File: config.mk
export PLATFORM = asap7
export DESIGN_NAME = imem_loader
export DESIGN_NICKNAME = d
export VERILOG_FILES = /design/src/rtl/imem_loader_pkg.sv /design/src/rtl/imem_loader_byte_packer.sv /design/src/rtl/imem_loader.sv
export SDC_FILE = /design/constraint.sdc
export NUM_CORES = 1
export LEC_CHECK = 0
export BUFFER_PORTS_ARGS = -buffer_cell BUFx2_ASAP7_75t_R
export CAP_MARGIN = 20
export CORE_MARGIN = 1.5
export CORE_UTILIZATION = 34
export CORNER = WC
export CTS_CLUSTER_SIZE = 16
export DETAILED_ROUTE_END_ITERATION = 8
export PLACE_DENSITY = 0.62
export REMOVE_ABC_BUFFERS = 1
export SLEW_MARGIN = 10
export SYNTH_ARGS = -nofsm -noshare
export SYNTH_HDL_FRONTEND = slang
export SYNTH_SLANG_ARGS = --single-unit
File: constraint.sdc
# times in ps, capacitances in fF
create_clock -name clk -period 450 [get_ports clk]
set_input_delay 45 -clock clk [delete_from_list [all_inputs] [get_ports clk]]
set_output_delay 45 -clock clk [all_outputs]
set_load 1 [all_outputs]
File: src/rtl/imem_loader_pkg.sv
// imem_loader_pkg
//   Shared definitions for the serial instruction-memory loader:
//   - width constants for bytes, instruction words and the frame length field
//   - default instruction-memory depth
//   - loader FSM state encoding
package imem_loader_pkg;

  localparam int BYTE_W              = 8;
  localparam int WORD_W              = 32;
  localparam int LEN_W               = 16;
  localparam int DEFAULT_DEPTH_WORDS = 64;

  typedef enum logic [2:0] {
    ST_IDLE   = 3'd0,
    ST_LEN_LO = 3'd1,
    ST_LEN_HI = 3'd2,
    ST_DATA   = 3'd3,
    ST_WRITE  = 3'd4,
    ST_DONE   = 3'd5,
    ST_ERR    = 3'd6
  } state_t;

endpackage

File: src/rtl/imem_loader_byte_packer.sv
// byte_packer
//   Assembles four serial bytes into one little-endian 32-bit word.
//   Ports:
//     clk          - clock
//     reset        - synchronous active-high reset
//     i_clear      - restart assembly (new load)
//     i_byte_en    - accept i_byte this cycle
//     i_byte       - incoming byte
//     o_word       - assembled word register
//     o_word_ready - high on the cycle the fourth byte of a word is accepted
module byte_packer
  import imem_loader_pkg::*;
(
  input  logic              clk,
  input  logic              reset,
  input  logic              i_clear,
  input  logic              i_byte_en,
  input  logic [BYTE_W-1:0] i_byte,
  output logic [WORD_W-1:0] o_word,
  output logic              o_word_ready
);

  logic [1:0]        r_cnt;
  logic [WORD_W-1:0] r_word;

  // Shifting in from the top leaves the first byte in [7:0] after four bytes.
  always_ff @(posedge clk) begin
    if (reset) begin
      r_cnt  <= '0;
      r_word <= '0;
    end else if (i_clear) begin
      r_cnt  <= '0;
      r_word <= '0;
    end else if (i_byte_en) begin
      r_cnt  <= r_cnt + 2'd1;
      r_word <= {i_byte, r_word[WORD_W-1:BYTE_W]};
    end
  end

  assign o_word       = r_word;
  assign o_word_ready = i_byte_en && (r_cnt == 2'd3);

endmodule

File: src/rtl/imem_loader.sv
// imem_loader
//   Receives a length-prefixed byte stream and writes it into instruction
//   memory, holding the CPU in reset until a load completes.
//   Frame: 16-bit little-endian word count N, then N*4 little-endian bytes.
//   Ports:
//     clk, reset               - clock, synchronous active-high reset
//     start                    - begin a load (honoured in IDLE/DONE/ERR)
//     byte_in/valid/ready      - serial byte stream handshake
//     imem_we/addr/wdata       - one-cycle instruction-memory write
//     cpu_reset                - low only after a successful load
//     busy, done, error        - loader status
module imem_loader
  import imem_loader_pkg::*;
#(
  parameter int          DEPTH_WORDS = DEFAULT_DEPTH_WORDS,
  parameter logic [31:0] BASE_ADDR   = 32'h0000_0000
) (
  input  logic              clk,
  input  logic              reset,
  input  logic              start,
  input  logic [BYTE_W-1:0] byte_in,
  input  logic              byte_valid,
  output logic              byte_ready,
  output logic              imem_we,
  output logic [WORD_W-1:0] imem_addr,
  output logic [WORD_W-1:0] imem_wdata,
  output logic              cpu_reset,
  output logic              busy,
  output logic              done,
  output logic              error
);

  state_t             r_state;
  state_t             w_state_next;
  logic [LEN_W-1:0]   r_idx;
  logic [LEN_W-1:0]   r_len;
  logic [BYTE_W-1:0]  r_len_lo;

  logic               w_hs;
  logic               w_start_ok;
  logic [LEN_W-1:0]   w_len_word;
  logic               w_len_bad;
  logic               w_word_ready;
  logic [WORD_W-1:0]  w_word;

  assign w_hs       = byte_valid && byte_ready;
  assign w_start_ok = start && ((r_state == ST_IDLE) || (r_state == ST_DONE) ||
                                (r_state == ST_ERR));
  assign w_len_word = {byte_in, r_len_lo};
  assign w_len_bad  = (w_len_word == '0) ||
                      ({{(32-LEN_W){1'b0}}, w_len_word} > 32'(DEPTH_WORDS));

  byte_packer u_packer (
    .clk          (clk),
    .reset        (reset),
    .i_clear      (w_start_ok),
    .i_byte_en    (w_hs && (r_state == ST_DATA)),
    .i_byte       (byte_in),
    .o_word       (w_word),
    .o_word_ready (w_word_ready)
  );

  always_ff @(posedge clk) begin
    if (reset) begin
      r_state  <= ST_IDLE;
      r_idx    <= '0;
      r_len    <= '0;
      r_len_lo <= '0;
    end else begin
      r_state <= w_state_next;
      if (w_start_ok) begin
        r_idx <= '0;
      end
      if (w_hs && (r_state == ST_LEN_LO)) begin
        r_len_lo <= byte_in;
      end
      if (w_hs && (r_state == ST_LEN_HI)) begin
        r_len <= w_len_word;
      end
      if (r_state == ST_WRITE) begin
        r_idx <= r_idx + 1'b1;
      end
    end
  end

  always_comb begin
    w_state_next = r_state;
    case (r_state)
      ST_IDLE, ST_DONE, ST_ERR: begin
        if (start) w_state_next = ST_LEN_LO;
      end
      ST_LEN_LO: begin
        if (w_hs) w_state_next = ST_LEN_HI;
      end
      ST_LEN_HI: begin
        if (w_hs) w_state_next = w_len_bad ? ST_ERR : ST_DATA;
      end
      ST_DATA: begin
        if (w_word_ready) w_state_next = ST_WRITE;
      end
      ST_WRITE: begin
        w_state_next = ((r_idx + 1'b1) == r_len) ? ST_DONE : ST_DATA;
      end
      default: w_state_next = ST_IDLE;
    endcase
  end

  assign byte_ready = (r_state == ST_LEN_LO) || (r_state == ST_LEN_HI) ||
                      (r_state == ST_DATA);
  assign imem_we    = (r_state == ST_WRITE);
  assign imem_addr  = BASE_ADDR + {{(WORD_W-LEN_W-2){1'b0}}, r_idx, 2'b00};
  assign imem_wdata = w_word;
  assign cpu_reset  = (r_state != ST_DONE);
  assign busy       = byte_ready || (r_state == ST_WRITE);
  assign done       = (r_state == ST_DONE);
  assign error      = (r_state == ST_ERR);

endmodule

# [After elaboration in Yosys (flattened, before gate mapping)]
# Cells that the tools add are included.
[word_totals] reg_bits=77 latch_bits=0 mem_bits_rw=0 romBits=0 in_bits=12 output_inout_bits=70 n_memories=0
[op_classes] addsub=2 mul=0 div=0 n_lt_le_gt_ge=1 eq_ne=13 shift=0 mux=9 n_bitwise=0 n_reduce_logical=18
[op_table] op="$mux W16" count=2
[op_table] op="$mux W3" count=6
[op_table] op="$add A16 B1 Y16 const B" count=1
[op_table] op="$eq A16 B16 Y1" count=1
[op_table] op="$gt A16 B7 Y1 const B" count=1
[op_table] op="$logic_not A16 Y1" count=1
[op_table] op="$pmux W3 S5" count=1
[op_table] op="$eq A3 B3 Y1 const B" count=3
[op_table] op="$eq A3 B2 Y1 const B" count=2
[op_table] op="$logic_and A1 B1 Y1" count=6
[op_table] op="$logic_or A1 B1 Y1" count=6
[op_table] op="$ne A2 B2 Y1 const B" count=3
[op_table] op="$reduce_and A4 Y1" count=1
[op_table] op="$eq A3 B1 Y1 const B" count=1
[op_table] op="$logic_not A3 Y1" count=1
[op_table] op="$ne A3 B3 Y1 const B" count=1
[op_table] op="$reduce_or A3 Y1" count=1
[op_table] op="$add A2 B1 Y2 const B" count=1
[op_table] op="$eq A2 B2 Y1 const B" count=1
[op_table] op="$ne A2 B1 Y1 const B" count=1
[op_table] op="$reduce_bool A2 Y1" count=1
[op_table] op="$reduce_or A2 Y1" count=1

# [Longest topological paths before layout]
# Gate-level depths: netlist (run 1).
[depth] depth_word=8 ltp_mapped=9

# [Hierarchy]
# Synthesis (run 1) repeated with hierarchy kept, for this count alone.
[unflattened] hier_cells=538 area_unflattened_um2=66.601
[modules_own_cells] module="imem_loader" n_inst=1 cells_each=356 area_per_inst_um2=41.640
[modules_own_cells] module="byte_packer" n_inst=1 cells_each=182 area_per_inst_um2=24.961

# [Worst setup path before layout (run 1)]
# No wires, ideal clock.
[synth_path] kind="register to register" from="register r_idx[2]" to="register r_state[2]" setup_ps=28.6 arrival_ps=466.5 required_time_ps=421.4 slack_ps=-45.1 stages_incl_launch_ff=10 n_path_buf=3 path_cell_list="DFFHQNx1 BUFx6f OR4x1 BUFx6f OR3x1 BUFx6f XNOR2x2 AND3x1 AND5x2 AO31x2"
[synth_between] elab_chain_cells=4
[synth_rtl] element="start, declared" line_no="imem_loader.sv:35" text="logic [LEN_W-1:0] r_idx;"
[synth_rtl] element="start signal, assigned" line_no="imem_loader.sv:81" text="r_idx <= r_idx + 1'b1;"
[synth_rtl] element="$add A16 B1 Y16" line_no="imem_loader.sv:102" text="w_state_next = ((r_idx + 1'b1) == r_len) ? ST_DONE : ST_DATA;"
[synth_rtl] element="$eq A16 B16 Y1" line_no="imem_loader.sv:102"
[synth_rtl] element="$mux W3" line_no="imem_loader.sv:102"
[synth_rtl] element="$pmux W3 S5" line_no="imem_loader.sv:88" text="case (r_state)"
[synth_rtl] element="end signal, assigned" line_no="imem_loader.sv:70" text="r_state <= w_state_next;"
[synth_rtl] element="end, declared" line_no="imem_loader.sv:33" text="state_t r_state;"
# Every way passes these cells.
# A chain may end at the register's enable or synchronous reset.

# [Final worst setup path (run 1)]
# Same ends and word-level chain as after synthesis.

==> results_dict.tcl, run 1 <==
set metrics [dict create \
    status "finished, violations left" \
    failed_checks "negative setup slack" \
    syn_inst 532 \
    h-tree-depth 3 \
    num_io_pins 82 \
    slew_violations 0 \
    grt_pass1_wl_um 2080 \
    worst_slew_pin_slew_ps 170 \
    ys_types 35 \
    clk_path_buf_depth 2 \
    drive_gt1_frac 0.430 \
    post_drt_wl_per_cell_um 1.94 \
    vias_per_cell 6.61 \
    relSlewSlack 0.469 \
    place_congestion 0.524 \
    peakVddDrop_mv 1.77 \
    postRouteWirelength_um 1310 \
    slowest_delay_ps 97 \
    grt_overflow_total 0 \
    firstDrtPassIters 3 \
    cp_slowest_cell "OR5x1" \
    p_int_mw 0.351 \
    drt_iter0_drc 108 \
    rows 50 \
    crit_arrival_ps 536 \
    ant_nets 0 \
    dp_hpwl_um 985 \
    root_buffer "BUFx4" \
    fin_crit_sh 1.03 \
    critPathLaunchType "flip-flop" \
    cts_tree "built" \
    fin_nets 583 \
    power.switching_mw 0.174 \
    crit_buf_inv 1 \
    fin_worst_skew_ps 7.07 \
    grt_pass1_vias 4268 \
    p_leak_nw 973 \
    yosysWarnings 1 \
    start_util 0.345 \
    syn2layout_area_growth_pct 10.7 \
    whs_ps 6.22 \
    diodes 0 \
    hold_viol_final 0 \
    netlist_area_um2 63.4 \
    yosys_register_bits 77 \
    clockPowerShare 0.242 \
    end_kind "flip-flop" \
    crit_path_max_fanout 5 \
    grt_max_degree 35 \
    synthTopCellsByCount "BUFx2 (100), DFFHQNx1 (77), INVx1 (68), OA211x2 (62), AO21x1 (51)" \
    synthTopCellsByArea "DFFHQNx1 (35%), BUFx2 (11%), OA211x2 (11%)" \
    dpl_cell_area_um2 67.1 \
    yosysMostFrequentCell "BUFx2" \
    fin_area_um2 70.2 \
    cts_sinks 77 \
    powerDensity_nw_per_um2 7500 \
    power_frac_seq 0.388 \
    layout_setup_ws_ps -15.1 \
    synth_top_cell_by_area "DFFHQNx1" \
    drc 0 \
    cp.required_ps 521 \
    synthFlopType "DFFHQNx1" \
    setup_violations 2 \
    dieWidth_um 16.7 \
    num_vias 4462 \
    dieHeight_um 16.7 \
    drv_cap 0 \
    yosysSeqAreaShare 0.354 \
    avgSynthCellArea_um2 0.119 \
    p_sw_frac 0.330 \
    power_frac_comb 0.371 \
    synth_top_area_share 0.354 \
    crit_type "reg -> reg" \
    path_delay_family "simple AND/OR/NAND/NOR gates" \
    clkSlewWorstSetupHoldPaths_ps 40 \
    grt_setup_unrepaired "yes" \
    io_buffers 65 \
    core-area_um2 184 \
    grt_usage 0.0565 \
    cp_cell_sequence "BUFx3 > OR5x1 > OR3x1 > NAND3x1 > AND3x1 > AND5x2 > AO31x2" \
    clock_latency_ps 93 \
    die_area_um2 277 \
    maxClockFrequency_mhz 2150 \
    ys_async_sr_fraction 0 \
    cts_made_buffers 9 \
    hp-class "in -> reg" \
    timing.final.crit_period_ps 465 \
]
cells by family (layout without fill, tap and decap cells):
logic type,count (synthesis),in the layout,share of synthesized area
buffers and inverters,173,201,0.172
AOI/OAI and AO/OA,148,148,0.255
and+or+nand+nor,113,113,0.168
DFF,77,77,0.354
xor gates and xnor gates,19,19,0.0481
adders and majority gates,1,1,0.00207
other,1,16,0.000690
power by group through the flow:
stage,logic [mW],registers (mW),clock network (mW)
after global placement,0.185,0.214,0
after global routing,0.206,0.205,0.134
after detailed placement,0.187,0.214,0
after CTS,0.192,0.204,0.128
final,0.195,0.204,0.127
after floorplan,0.140,0.214,0
layer usage:
| metal | GRT usage | vias up | wire length [um] |
|---|---|---|---|
| M7 | 0 | - | 0 |
| M6 | 0 | 0 | 0 |
| M5 | 0.0175 | 0 | 51 |
| M4 | 0.0195 | 58 | 87 |
| M3 | 0.121 | 201 | 669 |
| M2 | 0.114 | 2421 | 502 |
| M1 | - | 1782 | - |
metrics by stage:
stage               total power, mW  setup TNS, ps  instances  utilization  setup slack, ps
finish                        0.526          -26.3        675        0.382            -15.1
global route                  0.545          -48.3        675        0.382            -28.1
CTS                           0.524          -21.4        671        0.380            -12.9
detailed placement            0.400          -34.9        650        0.365            -17.5
global placement              0.398          -22.0        650        0.365            -11.2
floorplan                     0.354          -6785        442            -             -210
path summary, 6_finish.rpt:
kind	start	endpoint	slack (ps)	cells past startpoint
setup reg to reg	r_idx[2]$_SDFFE_PP0P_	r_state[2]$_SDFFE_PP0P_	-15	7
hold reg to reg	u_packer.o_word[29]$_SDFFE_PP0P_	u_packer.o_word[21]$_SDFFE_PP0P_	110	2
setup / recovery	r_idx[2]$_SDFFE_PP0P_	r_state[2]$_SDFFE_PP0P_	-15	7
hold / removal	byte_in[7]	u_packer.o_word[31]$_SDFFE_PP0P_	6	2
area by class of cell:
type | instances | area [um^2]
Clock inverter | 2 | 0.219
Timing Repair Buffer | 118 | 8.85
Tap cell | 100 | 2.92
Multi-Input combinational cell | 281 | 30.1
Inverter | 68 | 2.99
Fill cell | 941 | 114
Tie cell | 16 | 0.700
Clock buffer | 13 | 1.97
Sequential cell | 77 | 22.5
repair_timing:
item / in CTS / in global routing
pin swaps: 10 / 2
hold buffers: 1 / 2
endpoints found under the hold margin: 4 / 2
setup endpoints to repair: 4 / 12
resized for setup: 3 / 2
setup buffers: 5 / 2
gates cloned: 0 / 0
state kept, by name, summed over array words and instances, names as in the netlist:
| signal | flops |
|---|---|
| u_packer.r_cnt | 2 |
| r_len | 16 |
| u_packer.o_word | 32 |
| r_idx | 16 |
| r_len_lo | 8 |
| r_state | 3 |
layout by cell type (no fill, tap or decap), types with 2 or more instances in the layout:
master	Yosys	final
BUFx10	0	3
OAI21x1	6	6
NAND2x1	39	38
AO21x1	51	51
OR5x1	2	2
AO32x1	3	3
NOR2x1	8	8
OA21x2	6	6
AOI211x1	2	2
BUFx4	0	9
BUFx3	1	9
XNOR2x2	15	15
DFFHQNx1	77	77
AOI21x1	11	11
AO31x2	2	2
AND2x2	7	7
NAND3x1	4	4
AND4x1	4	4
TIELOx1	1	16
AND3x1	8	8
OA211x2	62	62
AND5x1	2	2
XOR2x2	4	4
OR3x1	22	21
BUFx2	100	107
INVx1	68	67
OR4x1	5	5
OR2x2	11	11
No activity file was read; power rests on OpenSTA's default activity.
==> run 2: changes to the inputs <==
- CORE_MARGIN: 1.5 -> 1
==> run 2 against run 1 <==
Effect of this change: the run still ends with negative setup slack unresolved; final cell count increased by 0.30%; hold slack gained 0.30 ps; combinational power is essentially flat; worst setup slack improved by 1.7 ps; utilization about the same; clock skew is 1.2 ps lower; critical path type unchanged; largest cell class unchanged; highest routed layer unchanged.
==> results_dict.tcl, run 2 (synthesis gave the netlist of run 1 again) <==
set metrics [dict create \
    drive_gt1_frac 0.435 \
    postRouteWirelength_um 1260 \
    cp_slowest_cell "DFFHQNx1" \
    status "finished, violations left" \
    cts_made_buffers 9 \
    multi_input_area_um2 30.1 \
    grt_max_degree 35 \
    drt_iter0_drc 112 \
    powerDensity_nw_per_um2 7270 \
    clk_path_buf_depth 2 \
    largest_register_ffs 32 \
    p_sw_frac 0.345 \
    stdcell_count 677 \
    power_frac_comb 0.378 \
    start_util 0.345 \
    power_frac_seq 0.400 \
    peakVddDrop_mv 2.64 \
    layout_setup_ws_ps -13.4 \
    fin_nets 584 \
    post_drt_wl_per_cell_um 1.87 \
    crit_arrival_ps 537 \
    clock_latency_ps 93 \
    syn2layout_area_growth_pct 10.6 \
    hold_viol_final 0 \
    vias_per_cell 6.54 \
    slowest_delay_ps 90 \
    failed_checks "negative setup slack" \
    cp_cell_sequence "BUFx3 > OR5x1 > OR3x1 > NAND3x1 > AND3x1 > AND5x2 > AO31x2" \
    relSlewSlack 0.467 \
    fin_area_um2 70.1 \
    clockPowerShare 0.222 \
    dieHeight_um 15.7 \
    p_int_mw 0.332 \
    drv_cap 0 \
    dpl_cell_area_um2 66.8 \
    h-tree-depth 3 \
    num_vias 4427 \
    clkSlewWorstSetupHoldPaths_ps 37 \
    grt_overflow_total 0 \
    fin_worst_skew_ps 5.88 \
    crit_type "reg -> reg" \
    power.switching_mw 0.176 \
    end_kind "flip-flop" \
    cp.required_ps 524 \
    firstDrtPassIters 4 \
    dpl.cell_count 647 \
    diodes 0 \
    crit_path_max_fanout 7 \
    place_congestion 0.538 \
    fin_crit_sh 1.03 \
    whs_ps 6.53 \
    cts_tree "built" \
    setup_violations 2 \
    top_layer_used "M5" \
    grt_usage 0.0629 \
    path_delay_family "simple AND/OR/NAND/NOR gates" \
    die_area_um2 245 \
    final_cell_mix "BUFx2 (108), DFFHQNx1 (77), INVx1 (67)" \
    grt_pass1_wl_um 2000 \
    drc 0 \
    register_area_um2 22.5 \
    dr_wl_m4_um 82 \
    mostFrequentLayoutCell "BUFx2" \
    dr_wl_m3_um 632 \
    dp_hpwl_um 933 \
    hp-class "in -> reg" \
    cts_sinks 77 \
    slew_violations 0 \
    worst_slew_pin_slew_ps 171 \
    num_io_pins 82 \
    p_leak_nw 969 \
    rows 50 \
    dieWidth_um 15.7 \
    ant_nets 0 \
    critPathLaunchType "flip-flop" \
    maxClockFrequency_mhz 2160 \
    grt_pass1_vias 4146 \
    fill_cells 907 \
    grt_setup_unrepaired "yes" \
    core-area_um2 184 \
    timing.final.crit_period_ps 463 \
    pre_cts_slack_ps -14.0 \
    crit_buf_inv 1 \
    io_buffers 65 \
    root_buffer "BUFx4" \
    m2Wirelength_um 492 \
]
==> run 2: cell type report <==
type,count,share of cell area
inverter,68,0.0426
tap,100,0.0416
clock inverter,5,0.00707
clock buffer,11,0.0204
multi-input combinational,281,0.430
tie,16,0.00998
timing repair buffer,119,0.128
sequential,77,0.320
==> run 2: per-stage QoR <==
stage | utilization | TNS [ps] | power [mW]
floorplan | - | -6785 | 0.354
global placement | 0.364 | -26.5 | 0.396
detailed placement | 0.364 | -27.6 | 0.398
CTS | 0.377 | -22.1 | 0.509
global route | 0.382 | -39.4 | 0.529
finish | 0.382 | -13.5 | 0.509
==> run 2: final timing paths <==
kind         cells past startpoint                             end                            from  slack [ps]
max                              7         r_state[2]$_SDFFE_PP0P_           r_idx[0]$_SDFFE_PP0P_         -13
min reg2reg                      2  u_packer.r_cnt[0]$_SDFFE_PP0P_  u_packer.r_cnt[0]$_SDFFE_PP0P_         107
max reg2reg                      7         r_state[2]$_SDFFE_PP0P_           r_idx[0]$_SDFFE_PP0P_         -13
min                              2        r_len_lo[0]$_SDFFE_PP0P_                      byte_in[0]           7
==> run 2: power groups by stage <==
stage	logic (mW)	registers, mW	clock network, mW
6_report	0.192	0.204	0.113
5_1_grt	0.203	0.205	0.120
4_1_cts	0.190	0.204	0.115
3_5_place_dp	0.184	0.214	0
3_3_place_gp	0.183	0.214	0
2_1_floorplan	0.140	0.214	0
==> run 2: what timing repair did <==
| action | CTS | global route |
|---|---|---|
| hold endpoints to repair | 5 | 8 |
| setup buffers | 4 | 3 |
| endpoints found under the setup margin | 4 | 10 |
| pin swaps | 10 | 9 |
| hold buffers | 1 | 6 |
| resized for setup | 5 | 5 |
| cloned | 0 | 0 |
==> run 2: layer usage <==
layer  GRT usage  vias up
M1             -     1785
M2         0.133     2363
M3         0.130      214
M4        0.0179       65
M5        0.0248        0
M6             0        0
M7             0        -
==> run 2: worst reg2reg max path: stages, from the launching register on <==
cell and delay, ps:
DFFHQNx1 90, BUFx3 45, OR5x1 87, OR3x1 62, NAND3x1 26, AND3x1 41, AND5x2 59, AO31x2 34
==> run 3: changes to the inputs <==
- ABC_AREA: unset -> 1
- CORE_UTILIZATION: 34 -> 50
- PLACE_DENSITY: 0.62 -> 0.82
- SETUP_SLACK_MARGIN: unset -> 2.0
==> run 3 against run 2 <==
Effect of this change: non-clock buffer count down 3; cell area rose by 6.6%; sequential cell count is the same; the flow still finishes with violations (negative setup slack); largest power group unchanged.
==> results_dict.tcl, run 3 <==
set metrics [dict create \
    drv_cap 0 \
    diodes 0 \
    end_kind "flip-flop" \
    hold_viol_final 0 \
    synthFlopType "DFFHQNx1" \
    root_buffer "BUFx4" \
    grt_setup_unrepaired "yes" \
    slew_violations 0 \
    clock_latency_ps 93 \
    grt_max_degree 45 \
    layout_setup_ws_ps -2.04 \
    num_io_pins 82 \
    syn2layout_area_growth_pct 14.3 \
    final_cell_mix "BUFx2 (106), INVx1 (95), DFFHQNx1 (77)" \
    drc 0 \
    timing.final.crit_period_ps 452 \
    num_vias 4514 \
    p_total_mw 0.491 \
    setup_violations 1 \
    fill_cells 669 \
    avgSynthCellArea_um2 0.114 \
    cp_cell_sequence "NOR2x1 > NAND2x2 > NOR3x1 > XOR2x2 > XNOR2x1 > NAND2x1 > INVx1 > NAND2x1 > OAI21x1 > AOI21x1" \
    rows 42 \
    yosysSeqAreaShare 0.343 \
    clk_path_buf_depth 2 \
    syn_inst 573 \
    vias_per_cell 6.12 \
    netlist_area_um2 65.4 \
    crit_path_max_fanout 5 \
    setup-tns-final_ps -2.04 \
    dieWidth_um 13.4 \
    h-tree-depth 3 \
    worst_slew_pin_slew_ps 185 \
    grt_usage 0.0812 \
    firstDrtPassIters 4 \
    fin_crit_sh 1.00 \
    stdcell_count 738 \
    status "finished, violations left" \
    drive_gt1_frac 0.385 \
    yosysWarnings 1 \
    p_leak_nw 1040 \
    postRouteWirelength_um 1170 \
    path_delay_family "simple AND/OR/NAND/NOR gates" \
    drt_iter0_drc 102 \
    synth_top_cell_by_area "DFFHQNx1" \
    synth_top_area_share 0.343 \
    slowest_delay_ps 99 \
    maxClockFrequency_mhz 2210 \
    critPathLaunchType "flip-flop" \
    grt_overflow_total 0 \
    crit_type "reg -> reg" \
    fin_worst_skew_ps 6.58 \
    peakVddDrop_mv 2.30 \
    largest_register_ffs 32 \
    place_congestion 0.558 \
    yosysMostFrequentCell "INVx1" \
    start_util 0.506 \
    dr_wl_m4_um 84 \
    post_drt_wl_per_cell_um 1.58 \
    m2Wirelength_um 438 \
    io_buffers 65 \
    crit_buf_inv 1 \
    ant_nets 0 \
    grt_pass1_wl_um 1920 \
    powerDensity_nw_per_um2 6560 \
    die_area_um2 181 \
    cts_tree "built" \
    mostFrequentLayoutCell "BUFx2" \
    crit_arrival_ps 523 \
    cts_made_buffers 9 \
    cpMostUsedCell "NAND2x1" \
    core-area_um2 129 \
    dp_hpwl_um 887 \
    ys_types 30 \
    fin_nets 661 \
    failed_checks "negative setup slack" \
    yosys_register_bits 77 \
    cp_slowest_cell "DFFHQNx1" \
    clkSlewWorstSetupHoldPaths_ps 39 \
    dpl.cell_count 703 \
    synthTopCellsByArea "DFFHQNx1 (34%), NOR2x1 (7.9%), AND2x2 (7.4%)" \
    hp-class "in -> reg" \
    dieHeight_um 13.4 \
    relSlewSlack 0.420 \
    cp.required_ps 521 \
    ys_async_sr_fraction 0 \
    cts_sinks 77 \
    dr_wl_m3_um 590 \
    synthTopCellsByCount "INVx1 (102), DFFHQNx1 (77), BUFx2 (63), NOR2x1 (59), AND2x2 (55)" \
    grt_pass1_vias 4411 \
]
run 3: kinds of logic after synthesis:
kind of cell	Yosys count	synth area share
and+or+nand+nor	198	0.290
DFF	77	0.343
other	1	0.000669
xor gates and xnor gates	15	0.0374
AOI/OAI and AO/OA	111	0.181
buffers and inverters	171	0.147
run 3: where the power goes:
part / switching [mW] / total [mW] / internal, mW
Combinational: 0.0978 / 0.178 / 0.0795
Clock: 0.0606 / 0.115 / 0.0541
Sequential: 0.0126 / 0.198 / 0.185
Total: 0.171 / 0.491 / 0.319
run 3: worst paths after layout:
check	slack, ps	end	startpoint	cells past startpoint
setup / recovery	-2	r_state[1]$_SDFFE_PP0P_	r_idx[2]$_SDFFE_PP0P_	10
hold / removal	12	r_state[0]$_SDFFE_PP0P_	reset	4
setup reg to reg	-2	r_state[1]$_SDFFE_PP0P_	r_idx[2]$_SDFFE_PP0P_	10
hold reg to reg	106	u_packer.r_cnt[0]$_SDFFE_PP0P_	u_packer.r_cnt[0]$_SDFFE_PP0P_	2
run 3: repair_timing:
action                                  in CTS  in global routing
hold endpoints to repair                     8                  3
pin swaps                                   17                  7
endpoints found under the setup margin       4                  4
setup buffers                               10                  0
gates resized for setup                     12                  6
hold buffers                                 6                  3
cloned                                       0                  0
run 3: worst register-to-register path, delay by kind of cell (launching register included):
family	cells	stage delay, ps
compound gates	2	36
buf+inv	1	22
simple gates	5	184
flops	1	99
xor+xnor	2	91
run 3: per-stage QoR:
stage | instance area [um^2] | hold WS [ps] | util | setup WS, ps
floorplan | 61.1 | 58.2 | - | -219
global placement | 70.9 | 92.1 | 0.548 | 2.81
CTS | 74.4 | 0.666 | 0.576 | -1.69
detailed placement | 70.9 | 93.1 | 0.548 | -3.91
global route | 74.8 | 9.25 | 0.579 | -12.2
finish | 74.8 | 12.3 | 0.579 | -2.04
run 3: final cells by class:
type,instances,area [um^2],area share
clock buffers,11,1.47,0.0197
clock inverters,5,0.481,0.00644
inverters,105,4.75,0.0636
multi-input cells,324,33.6,0.449
flip-flops and latches,77,22.5,0.300
well taps,84,2.45,0.0328
tie cells,16,0.700,0.00936
repair buffers,116,8.86,0.119
run 3: layer usage:
layer | track usage | vias to the layer above | share of wire
M1 | - | 1871 | -
M6 | 0 | 0 | 0
M2 | 0.171 | 2347 | 0.38
M7 | 0 | - | 0
M5 | 0.0318 | 0 | 0.044
M3 | 0.171 | 226 | 0.51
M4 | 0.0197 | 70 | 0.072
